<file path="src/rtl/lc3b_divider.sv">
// rtl/lc3b_divider.sv - multi-cycle restoring shift-subtract divider with start/done handshake
module lc3b_divider #(
    parameter int WIDTH = 16
) (
    input  logic             clk,
    input  logic             rst_n,
    input  logic             start,
    input  logic             signed_op,
    input  logic [WIDTH-1:0] a,
    input  logic [WIDTH-1:0] b,
    output logic             busy,
    output logic             done,
    output logic [WIDTH-1:0] quotient,
    output logic [WIDTH-1:0] remainder,
    output logic             div_by_zero
);

    localparam int CW = (WIDTH > 1) ? $clog2(WIDTH) : 1;
    localparam logic [CW-1:0] LAST = CW'(WIDTH - 1);

    typedef enum logic [1:0] {
        IDLE = 2'd0,
        RUN  = 2'd1,
        DONE = 2'd2
    } state_t;

    state_t           state;
    logic [CW-1:0]    count;
    logic [WIDTH-1:0] r;       // partial remainder, always < divisor between steps
    logic [WIDTH-1:0] dq;      // dividend bits shift out the top, quotient bits shift in
    logic [WIDTH-1:0] dvsr;    // divisor magnitude
    logic             neg_q;
    logic             neg_r;

    logic             a_neg;
    logic             b_neg;
    logic [WIDTH-1:0] a_mag;
    logic [WIDTH-1:0] b_mag;
    logic [WIDTH:0]   r_shift;
    logic             fits;
    logic [WIDTH-1:0] r_diff;
    logic [WIDTH-1:0] r_new;
    logic [WIDTH-1:0] q_new;

    // Operand magnitudes and one restoring iteration step
    always_comb begin
        a_neg   = signed_op & a[WIDTH-1];
        b_neg   = signed_op & b[WIDTH-1];
        a_mag   = a_neg ? -a : a;
        b_mag   = b_neg ? -b : b;
        r_shift = {r, dq[WIDTH-1]};
        fits    = (r_shift >= {1'b0, dvsr});
        // When fits is true the difference is below dvsr, so the top bit is always zero
        r_diff  = r_shift[WIDTH-1:0] - dvsr;
        r_new   = fits ? r_diff : r_shift[WIDTH-1:0];
        q_new   = {dq[WIDTH-2:0], fits};
    end

    // Control FSM, iteration datapath and registered result outputs
    always_ff @(posedge clk or negedge rst_n) begin
        if (!rst_n) begin
            state       <= IDLE;
            count       <= '0;
            r           <= '0;
            dq          <= '0;
            dvsr        <= '0;
            neg_q       <= 1'b0;
            neg_r       <= 1'b0;
            busy        <= 1'b0;
            done        <= 1'b0;
            quotient    <= '0;
            remainder   <= '0;
            div_by_zero <= 1'b0;
        end else begin
            done <= 1'b0;
            case (state)
                IDLE, DONE: begin
                    if (start) begin
                        div_by_zero <= 1'b0;
                        if (b == '0) begin
                            quotient    <= '1;
                            remainder   <= a;
                            div_by_zero <= 1'b1;
                            done        <= 1'b1;
                            busy        <= 1'b0;
                            state       <= DONE;
                        end else begin
                            dq    <= a_mag;
                            dvsr  <= b_mag;
                            r     <= '0;
                            count <= '0;
                            neg_q <= a_neg ^ b_neg;
                            neg_r <= a_neg;
                            busy  <= 1'b1;
                            state <= RUN;
                        end
                    end else begin
                        state <= IDLE;
                    end
                end
                RUN: begin
                    r     <= r_new;
                    dq    <= q_new;
                    count <= count + 1'b1;
                    if (count == LAST) begin
                        quotient  <= neg_q ? -q_new : q_new;
                        remainder <= neg_r ? -r_new : r_new;
                        busy      <= 1'b0;
                        done      <= 1'b1;
                        state     <= DONE;
                    end
                end
                default: begin
                    busy  <= 1'b0;
                    state <= IDLE;
                end
            endcase
        end
    end

endmodule

</file>
<file path="config.mk">
export PLATFORM = asap7
export DESIGN_NAME = lc3b_divider
export DESIGN_NICKNAME = d
export VERILOG_FILES = /design/src/rtl/lc3b_divider.sv
export SDC_FILE = /design/constraint.sdc
export NUM_CORES = 1
export LEC_CHECK = 0
export ABC_AREA = 1
export BUFFER_PORTS_ARGS = -buffer_cell BUFx2_ASAP7_75t_R
export CAP_MARGIN = 20
export CORE_MARGIN = 2
export CORE_UTILIZATION = 66
export CORNER = BC
export DETAILED_ROUTE_END_ITERATION = 10
export GPL_ROUTABILITY_DRIVEN = 0
export PLACE_DENSITY = 0.88
export SLEW_MARGIN = 5
export SYNTH_ARGS = -nofsm -noshare
export SYNTH_HDL_FRONTEND = slang
export SYNTH_SLANG_ARGS = --single-unit
</file>
<file path="constraint.sdc">
# times in ps, capacitances in fF
create_clock -name clk -period 465 [get_ports clk]
set_input_delay 69.75 -clock clk [delete_from_list [all_inputs] [get_ports clk]]
set_output_delay 69.75 -clock clk [all_outputs]
set_load 1 [all_outputs]
</file>
; After elaboration in Yosys (flattened, before gate mapping)
; Cells that the tools add are included.
[word_totals]
regBits = 91
output_inout_bits = 35
input_bits = 36
[classes]
add_sub_neg = 6
muxes = 34
n_lt_le_gt_ge = 1
n_reduce_logical = 9
n_eq_ne = 7
bitwise = 4
[op_table]
columns = operator, count
row1 = $mux W16, 15
row2 = $pmux W16 S2, 4
row3 = $neg A16 Y16, 4
row4 = $ge A17 B16 Y1, 1
row5 = $logic_not A16 Y1, 1
row6 = $sub A16 B16 Y16, 1
row7 = $mux W4, 2
row8 = $ne A2 B2 Y1 const B, 4
row9 = $pmux W4 S2, 1
row10 = $mux W1, 6
row11 = $mux W2, 3
row12 = $reduce_and A3 Y1, 2
row13 = $add A4 B1 Y4 const B, 1
row14 = $eq A4 B4 Y1 const B, 1
row15 = $pmux W1 S2, 2
row16 = $pmux W2 S2, 1
row17 = $reduce_and A2 Y1, 2
row18 = $reduce_and A4 Y1, 1
row19 = $and A1 B1 Y1, 2
row20 = $eq A2 B1 Y1 const B, 1
row21 = $eq A2 B2 Y1 const B, 1
row22 = $logic_not A2 Y1, 1
row23 = $reduce_bool A2 Y1, 1
row24 = $reduce_or A2 Y1, 1
row25 = other kinds (2), 2

; Longest topological paths before layout
; Gate-level depths: netlist of the first run.
[depth]
ltp_word = 6
mapped_depth = 19

; Least setup slack after synthesis of the first run
; OpenSTA, ideal clock, no wires.
[synth_timing]
path_kind = input-to-reg
start = input port b[3]
end = register r[12]
path_stages = 10
path_buffers = 2
required_time_ps = 450.1
arrival_ps = 320.0
setup_slack_ps = 130.1
setup_ps = 14.9
cell_sequence = OR4x1 OR4x1 OR5x1 NOR2x1 NAND2x1 NAND2x1 AND2x2 BUFx2 BUFx2 AO32x1
[synth_between]
elab_chain_len = 3
[synth_lines]
columns = item, line_no
row1 = "start, declared", 10  ; input logic [WIDTH-1:0] b,
row2 = $logic_not A16 Y1, 80  ; if (b == '0) begin
row3 = $ne A2 B2 Y1 (no line), --
row4 = $reduce_and A3 Y1 (no line), --
row5 = "end signal, assigned", 102  ; r <= r_new;
row6 = "end, declared", 29  ; logic [WIDTH-1:0] r;
; No other way between the ends.
; A chain may end at the register's enable or synchronous reset.

; Final worst setup path of the first run
[layout_timing]
start = register dvsr[13]
end = register quotient[15]
[layout_between]
elab_chain_len = 5
[layout_lines]
columns = item, line_no
row1 = "start, declared", 31  ; logic [WIDTH-1:0] dvsr;
row2 = "start signal, assigned", 89  ; dvsr <= b_mag;
row3 = $ge A17 B16 Y1, 52  ; fits = (r_shift >= {1'b0, dvsr});
row4 = $neg A16 Y16, 106  ; quotient <= neg_q ? -q_new : q_new;
row5 = $mux W16, 106
row6 = $mux W16, 105  ; if (count == LAST) begin
row7 = $pmux W16 S2, 76  ; case (state)
row8 = "end signal, assigned", 106
row9 = "end, declared", 13  ; output logic [WIDTH-1:0] quotient,
; No other way between the ends. The select of a mux whose other input is x is not followed.

==> summary.txt, run 1 <==
Diodes inserted: 0
Critical-path cell list: XNOR2x2, NAND2x1, INVx1, NAND3x1, OAI21x1, NOR2x2, NAND2x2, NOR2x2, AND3x4, NAND2x2, OAI21x1, NAND3x1, AND2x2, OAI21x1
Via density: 7.12
Max Cap Viol: 0
Critical R2R Launch: dvsr[13]$_DFFE_PN0P_
Starting density of the core: 0.679
Reg2Reg Setup Slack: 81 ps
Die Y: 17.3 um
Hold Buf Count CTS: 0
DR iter-0 viols: 243
Depth of the CTS H-tree: 3
Final instance area: 128 um^2
# nets final: 1125
Area occupied by multi-input gates: 71.3 um^2
Minimum clock period: 384 ps
Die ar.: 298 um^2
Critical path type: flip-flop to flip-flop
Clock tree buffer depth: 2
Placed cell areas: 126 um^2
Startpoint types: flip-flop
CP delay by family, top: simple AND/OR/NAND/NOR gates
Critical Path End Type: flip-flop
CTS buffer count: 9
Resized cells post-CTS: 0
Slowest stage delay, CP: 61 ps
Max Transition Viols Final: 0
End point of the critical path: quotient[15]$_DFFE_PN0P_
Chip width: 17.3 um
Post-CTS Setup Inserts: 0
Total Neg Setup Slack: 0 ps
Fmax: 2.60 GHz
Final setup skew: 3.81 ps
Area of the core: 171 um^2
Commonest non-fill, non-tap cell in the layout: INVx1
Buf+Inv Stages, Crit Path: 1
Mapped Avg Cell Area: 0.123 um^2
FF-to-FF path depth: 14
Post-DP HPWL: 1960 um
Detail Route Antenna Nets: 0
Number of global-route vias before repair: 7753
Residual DRC: 0
Synth cell types: 41
Area delta synth->final: 9.99%
Synthesized flop and latch total: 91
CP max stage cell: DFFASRHQNx1
IO Port Bufs: 70
Final setup viols: 0
Drt first pass iters: 4
Fillers: 862
Worst-Margin Slew: 194 ps
First-pass GRT wire length: 3890 um
TritonCTS clock tree: built
Total gr overflow: 0
Row count: 48
RSZ-0062 raised after global routing: false
Worst-skew pair later-pin latency: 52 ps
Reg clk slew, reported paths: 22 ps
Cell Area, Synth: 116 um^2
Final Hold Viols: 0
Crit path depth: 14
Root Buffer: BUFx4
Largest net degree at the start of global routing: 59
Fraction of layout cells with a size suffix above 1: 0.242
Worst min path class: flip-flop to flip-flop
Commonest cells after routing, fill and taps aside: INVx1, NAND2x1, DFFASRHQNx1, TIEHIx1, AO21x1
Status: finished clean
DR vias: 8469
YS warnings: 1
GRT Total Usage: 0.0991
CP dominant cell by count: OAI21x1
Final wirelength: 2440 um
Worst-path fanout max: 15
I/O pin count: 71
Worst Path Required: 502 ps
Fin util: 0.747
Arrival time worst endpoint: 421 ps
Clk sink count: 91
Area of all sequential standard cells: 34.5 um^2
Post-synthesis sequential area ratio: 0.297
Gate Count Post-Synth: 943
R2r endpoint: quotient[15]$_DFFE_PN0P_
Wire length per cell: 2.05 um
Crit path from: dvsr[13]$_DFFE_PN0P_
Slew headroom: 0.395
Final Cycle Share: 0.826
==> worst register-to-register path: cells and delay by family, from the launching register on <==
kind,cells,stage delay (ps)
buf+inv,1,18
xor+xnor,1,37
simple gates,9,204
flops,1,61
compound gates,3,52
==> how the worst min path moves through the flow <==
stage | cells past startpoint | slack (ps) | startpoint | endpoint
floorplan | 1 | 37 | quotient[2]$_DFFE_PN0P_ | quotient[2]$_DFFE_PN0P_
CTS | 3 | 38 | start | busy$_DFFE_PN0P_
finish | 1 | 39 | quotient[3]$_DFFE_PN0P_ | quotient[3]$_DFFE_PN0P_
global route | 3 | 38 | start | busy$_DFFE_PN0P_
global placement | 1 | 38 | quotient[3]$_DFFE_PN0P_ | quotient[3]$_DFFE_PN0P_
detailed placement | 1 | 39 | quotient[3]$_DFFE_PN0P_ | quotient[3]$_DFFE_PN0P_
==> Yosys cell counts (all sizes together) <==
cell type	number	area [um^2]
INV	159	7.07
NAND2	130	12.3
DFFASRHQN	91	34.5
NOR2	90	8.40
AO21	88	7.70
OAI21	68	7.93
AND2	41	3.59
BUF	37	3.08
XOR2	37	5.95
AND3	36	3.27
AOI21	36	4.20
NAND3	27	4.46
XNOR2	24	3.85
OA21	21	2.14
AOI22	13	1.90
AO32	9	1.05
OA211	6	0.700
AOI211	5	0.875
OR4	5	0.510
OR2	3	0.262
OR5	3	0.350
AO221	2	0.292
AO22	2	0.262
MAJ	2	0.262
OAI22	2	0.292
AND4	1	0.102
AND5	1	0.117
FA	1	0.204
NOR3	1	0.160
OA31	1	0.219
TIEHI	1	0.0437
==> cells by family (layout without fill, tap and decap cells) <==
| family | Yosys count | in the layout | share of synthesized area |
|---|---|---|---|
| other cells | 1 | 91 | 0.000377 |
| compound gates | 253 | 253 | 0.237 |
| buf+inv | 196 | 256 | 0.0875 |
| fa+ha+maj | 3 | 3 | 0.00402 |
| flops | 91 | 91 | 0.297 |
| simple gates | 338 | 338 | 0.289 |
| xor+xnor | 61 | 61 | 0.0844 |
==> final cells by class <==
class	count	area share
flip-flops and latches	91	0.270
multi-input cells	655	0.559
well taps	96	0.0219
repair buffers	81	0.0480
tie cells	91	0.0312
clock buffers	11	0.00914
clock inverters	5	0.00503
inverters	159	0.0554
==> through the flow <==
stage          cells  hold slack, ps  worst slack, ps
3_5_place_dp    1173            39.1             81.3
5_1_grt         1189            37.7             69.8
2_1_floorplan   1033            37.3              130
4_1_cts         1189            38.2             86.2
6_report        1189            39.2             80.7
3_3_place_gp    1173            38.3             85.2
==> registers in the layout, summed over array words and instances (netlist names), 2 cells and up <==
name,flops
dq,16
dvsr,16
state,2
quotient,16
remainder,16
r,16
count,4
==> routing by layer <==
metal / routed length [um] / GRT usage
M4: 352 / 0.0300
M5: 73 / 0.0240
M3: 1190 / 0.200
M6: 0 / 0
M7: 0 / 0
M2: 822 / 0.227
Power of run 1 is left out: the tool's default activity adds up to more than one toggle a clock period on the data nets, which glitch-free logic cannot reach.
==> run 2, diff against run 1 <==
--- a/config.mk
+++ b/config.mk
@@ -9,11 +9,11 @@
 export BUFFER_PORTS_ARGS = -buffer_cell BUFx2_ASAP7_75t_R
 export CAP_MARGIN = 20
 export CORE_MARGIN = 2
-export CORE_UTILIZATION = 66
+export CORE_UTILIZATION = 56
 export CORNER = BC
 export DETAILED_ROUTE_END_ITERATION = 10
 export GPL_ROUTABILITY_DRIVEN = 0
-export PLACE_DENSITY = 0.88
+export PLACE_DENSITY = 0.8
 export SLEW_MARGIN = 5
 export SYNTH_ARGS = -nofsm -noshare
 export SYNTH_HDL_FRONTEND = slang
==> constraint.sdc (replaced) <==
# times in ps, capacitances in fF
create_clock -name clk -period 320 [get_ports clk]
set_input_delay 48 -clock clk [delete_from_list [all_inputs] [get_ports clk]]
set_output_delay 48 -clock clk [all_outputs]
set_load 1 [all_outputs]
==> run 2 against run 1 <==
- the run now ends with setup timing unresolved
- sequential cell count unchanged
- cell area increased by 9.5%
- die area is 14% higher
- first-iteration DRC count shrank 16%
- global-route usage down 0.68 points
- critical path depth grew 2
- setup slack got worse by 84 ps
- clock skew grew 0.89 ps
- cell count rose by 9.2%
- register-to-register slack worse by 84 ps
- core utilization is 5.2 points lower
- critical path type unchanged
==> summary.txt, run 2 (synthesis results as in run 1) <==
I/O pin count: 71
Starting density of the core: 0.578
Final Cycle Share: 1.01
Worst-path fanout max: 8
Chip width: 18.4 um
FF-to-FF path depth: 16
M2 wire length: 971 um
Residual DRC: 0
Non-Filler Instances: 1298
TritonCTS clock tree: built
Via density: 6.88
Fillers: 1031
Fmax: 3.09 GHz
Status: complete, but fails checks
Depth of the CTS H-tree: 3
Row count: 52
Wire length on M4: 318 um
Crit path from: r[8]$_DFFE_PN0P_
Largest net degree at the start of global routing: 75
Detail Route Antenna Nets: 0
Post-route setup slack: -3.22 ps
Clk sink count: 91
Wire length per cell: 2.05 um
Final Hold Viols: 0
Area of the core: 201 um^2
Clock tree buffer depth: 2
First-pass GRT wire length: 4080 um
Number of global-route vias before repair: 7930
Failing checks: setup timing
Critical Path End Type: flip-flop
Slew headroom: 0.381
Max Transition Viols Final: 0
Final wirelength: 2660 um
End point of the critical path: remainder[11]$_DFFE_PN0P_
Post-DP HPWL: 2070 um
Worst-skew pair later-pin latency: 52 ps
GRT Total Usage: 0.0923
DR iter-0 viols: 205
Root Buffer: BUFx4
Critical R2R Launch: r[8]$_DFFE_PN0P_
Die Y: 18.4 um
CTS buffer count: 9
Critical path type: flip-flop to flip-flop
Minimum clock period: 323 ps
R2r endpoint: remainder[11]$_DFFE_PN0P_
IO Port Bufs: 70
Reg2Reg Setup Slack: -3 ps
Drt first pass iters: 4
Die ar.: 338 um^2
Fraction of layout cells with a size suffix above 1: 0.330
Worst min path class: primary input to async pin
RSZ-0062 raised after global routing: true
M3 routed WL: 1300 um
# nets final: 1226
Hold Buf Count CTS: 0
Startpoint types: flip-flop
Worst-Margin Slew: 198 ps
Post-Place Cells: 1241
Arrival time worst endpoint: 361 ps
Commonest non-fill, non-tap cell in the layout: INVx1
Max Cap Viol: 0
Total gr overflow: 0
Commonest cells after routing, fill and taps aside: INVx1, NAND2x1, BUFx3
Worst Path Required: 357 ps
Reg clk slew, reported paths: 23 ps
Area delta synth->final: 20.4%
DR vias: 8926
Final setup skew: 4.69 ps
Final setup viols: 2
Diodes inserted: 0
[run 2: repair_timing]
action | CTS | global route
resized for setup | 7 | 26
setup buffers | 10 | 29
setup endpoints to repair | 9 | 17
pin swaps | 12 | 31
hold endpoints to repair | 0 | 0
gates cloned | 0 | 2
[run 2: how the worst min path moves through the flow]
stage                                        from                       to  slack, ps  cells past startpoint
after floorplan                             rst_n         busy$_DFFE_PN0P_         31                      0
after global placement    quotient[0]$_DFFE_PN0P_  quotient[0]$_DFFE_PN0P_         39                      1
after global routing                        rst_n      dvsr[5]$_DFFE_PN0P_          1                      1
final                                       rst_n      dvsr[5]$_DFFE_PN0P_          3                      1
after detailed placement  quotient[1]$_DFFE_PN0P_  quotient[1]$_DFFE_PN0P_         39                      1
after CTS                                   rst_n     dvsr[10]$_DFFE_PN0P_          3                      1
[run 2: worst max-delay path: stages (launching register included)]
cell and delay, ps:
DFFASRHQNx1 55, XOR2x2 30, INVx3 10, NAND2x2 7, OR4x1 31, INVx2 11
NAND2x2 11, NAND2x2 13, BUFx6f 17, INVx4 12, OAI21x1 19, BUFx3 19
AND3x1 21, NAND2x1 12, OAI21x1 12, OAI21x1 11, AOI21x1 10
[run 2: per-layer routing]
layer,GRT usage,up-vias,share of wire
M1,-,3422,-
M2,0.223,4837,0.37
M3,0.182,610,0.49
M4,0.0237,57,0.12
M5,0.0197,0,0.026
M6,0,0,0
M7,0,-,0
[run 2: cell type report]
cell class	count	area [um^2]	area share
flip-flops and latches	91	34.5	0.247
multi-input cells	655	72.7	0.520
tie cells	91	3.98	0.0285
clock buffers	11	1.22	0.00877
clock inverters	5	0.919	0.00658
inverters	159	7.26	0.0520
well taps	104	3.03	0.0217
repair buffers	182	16.1	0.115
[run 2: through the flow]
step	TNS, ps	setup slack (ps)	util	instance area (um^2)	hold slack, ps
3_3_place_gp	-12.9	-5.91	0.657	132	38.8
2_1_floorplan	-43.0	-6.55	-	120	31.1
5_1_grt	-90.7	-9.73	0.695	140	1.15
3_5_place_dp	-13.0	-5.00	0.657	132	39.1
6_report	-3.82	-3.22	0.695	140	3.01
4_1_cts	0	0.307	0.674	135	2.63
Power of run 2 is left out for the same reason.
==> run 3, diff against run 2 <==
--- a/config.mk
+++ b/config.mk
@@ -9,12 +9,13 @@
 export BUFFER_PORTS_ARGS = -buffer_cell BUFx2_ASAP7_75t_R
 export CAP_MARGIN = 20
 export CORE_MARGIN = 2
-export CORE_UTILIZATION = 56
+export CORE_UTILIZATION = 46
 export CORNER = BC
 export DETAILED_ROUTE_END_ITERATION = 10
 export GPL_ROUTABILITY_DRIVEN = 0
-export PLACE_DENSITY = 0.8
+export PLACE_DENSITY = 0.68
 export SLEW_MARGIN = 5
 export SYNTH_ARGS = -nofsm -noshare
 export SYNTH_HDL_FRONTEND = slang
 export SYNTH_SLANG_ARGS = --single-unit
+export TNS_END_PERCENT = 20
==> run 3 against run 2 <==
- the flow now finishes without violations
- global-route usage shrank 0.94 points
- die area grew 17%
- sequential share of layout area shrank 0.11 points
- critical endpoint is now remainder[8]$_DFFE_PN0P_
- largest cell class unchanged
==> summary.txt, run 3 (synthesis results as in run 1) <==
Root Buffer: BUFx4
IO Port Bufs: 70
Area delta synth->final: 20.9%
Clk sink count: 91
Final setup skew: 5.09 ps
Hold Buf Count CTS: 0
Area of all sequential standard cells: 34.5 um^2
I/O pin count: 71
Arrival time worst endpoint: 356 ps
RSZ-0062 raised after global routing: true
Worst-skew pair later-pin latency: 52 ps
Commonest cells after routing, fill and taps aside: INVx1, NAND2x1, BUFx3
Starting density of the core: 0.468
Via density: 6.81
Area of the core: 248 um^2
Final setup viols: 0
Detail Route Antenna Nets: 0
Final Hold Viols: 0
First-pass GRT wire length: 4180 um
Diodes inserted: 0
Post-Place Cells: 1262
Clock tree buffer depth: 2
Area occupied by multi-input gates: 72.6 um^2
Fraction of layout cells with a size suffix above 1: 0.330
Non-Filler Instances: 1320
Die ar.: 395 um^2
Max Cap Viol: 0
Reg2Reg Setup Slack: 2 ps
Number of global-route vias before repair: 7856
Max Transition Viols Final: 0
DR iter-0 viols: 194
Worst min path class: primary input to async pin
Drt first pass iters: 4
TritonCTS clock tree: built
Final Cycle Share: 0.995
Critical path type: flip-flop to flip-flop
Worst-path fanout max: 6
Placed cell areas: 133 um^2
Fmax: 3.14 GHz
Startpoint types: flip-flop
Final instance area: 140 um^2
Commonest non-fill, non-tap cell in the layout: INVx1
R2r endpoint: remainder[8]$_DFFE_PN0P_
# nets final: 1236
Reg clk slew, reported paths: 26 ps
Residual DRC: 0
Slew headroom: 0.263
Row count: 58
Largest net degree at the start of global routing: 92
CTS buffer count: 9
GRT Total Usage: 0.0829
Wire length per cell: 2.08 um
Final wirelength: 2740 um
Fillers: 1327
Critical Path End Type: flip-flop
Worst Path Required: 358 ps
FF-to-FF path depth: 16
Critical R2R Launch: dvsr[12]$_DFFE_PN0P_
Die Y: 19.9 um
Post-DP HPWL: 2150 um
DR vias: 8983
Total gr overflow: 0
Chip width: 19.9 um
Status: finished clean
Worst-Margin Slew: 236 ps
Minimum clock period: 318 ps
Depth of the CTS H-tree: 3
run 3: cell types whose count changed in the layout (fill, tap and decap cells not counted):
cell     previous run  this run
BUFx2              71        72
INVx1             141       145
NOR2x1             75        78
AND2x4              1         2
BUFx12f             2         0
NOR2x2             15        12
INVx2              16        13
BUFx6f             13        16
BUFx3              94       104
AND2x2             40        39
BUFx12              1         0
BUFx4f              3         1
run 3: worst max path at each step:
stage                          from                         to  cells past startpoint
6_report       dvsr[12]$_DFFE_PN0P_   remainder[8]$_DFFE_PN0P_                     16
5_1_grt         dvsr[1]$_DFFE_PN0P_   remainder[8]$_DFFE_PN0P_                     17
4_1_cts            r[0]$_DFFE_PN0P_  remainder[13]$_DFFE_PN0P_                     18
2_1_floorplan      r[8]$_DFFE_PN0P_  remainder[15]$_DFFE_PN0P_                     16
3_3_place_gp    dvsr[0]$_DFFE_PN0P_   remainder[9]$_DFFE_PN0P_                     17
3_5_place_dp    dvsr[0]$_DFFE_PN0P_   remainder[9]$_DFFE_PN0P_                     17
run 3: what timing repair did:
action | in CTS | in global routing
cloned | 0 | 2
pin swaps | 7 | 51
setup buffers | 4 | 36
gates resized for setup | 2 | 26
endpoints found under the setup margin | 7 | 12
run 3: per-layer routing:
metal,vias up,wire length (um),track usage
M4,62,255,0.0163
M5,0,85,0.0206
M6,0,0,0
M3,496,1320,0.164
M1,3442,-,-
M2,4983,1080,0.203
M7,-,0,0
run 3: critical path, cell delays in order (launching register included):
cell and delay (ps):
DFFASRHQNx1 50, XNOR2x2 33, NAND2x2 11, OAI21x1 14
NAND2x1 10, AOI21x1 16, NOR2x2 15, NAND2x2 24
BUFx6f 20, NAND2x2 7, NAND2x2 11, NOR2x2 14
NAND3x2 23, NOR2x2 15, NOR2x1 13, NAND2x1 11
AOI22x1 11
run 3: metrics by stage:
step / utilization / TNS [ps] / hold slack (ps) / setup slack (ps)
after global routing: 0.566 / -49.2 / 10.8 / -6.11
after CTS: 0.547 / -1.55 / 16.1 / -0.625
after detailed placement: 0.538 / -7.00 / 38.9 / -2.41
final: 0.566 / 0 / 10.0 / 1.68
after floorplan: - / -48.3 / 31.1 / -7.15
after global placement: 0.538 / -1.41 / 38.8 / -1.41
run 3: cell type report:
cell class	count	share of cell area
Clock buffer	10	0.00707
Clock inverter	6	0.00707
Inverter	159	0.0512
Multi-Input combinational cell	655	0.517
Sequential cell	91	0.246
Tap cell	116	0.0241
Tie cell	91	0.0284
Timing Repair Buffer	192	0.119
Power of run 3 is left out for the same reason.
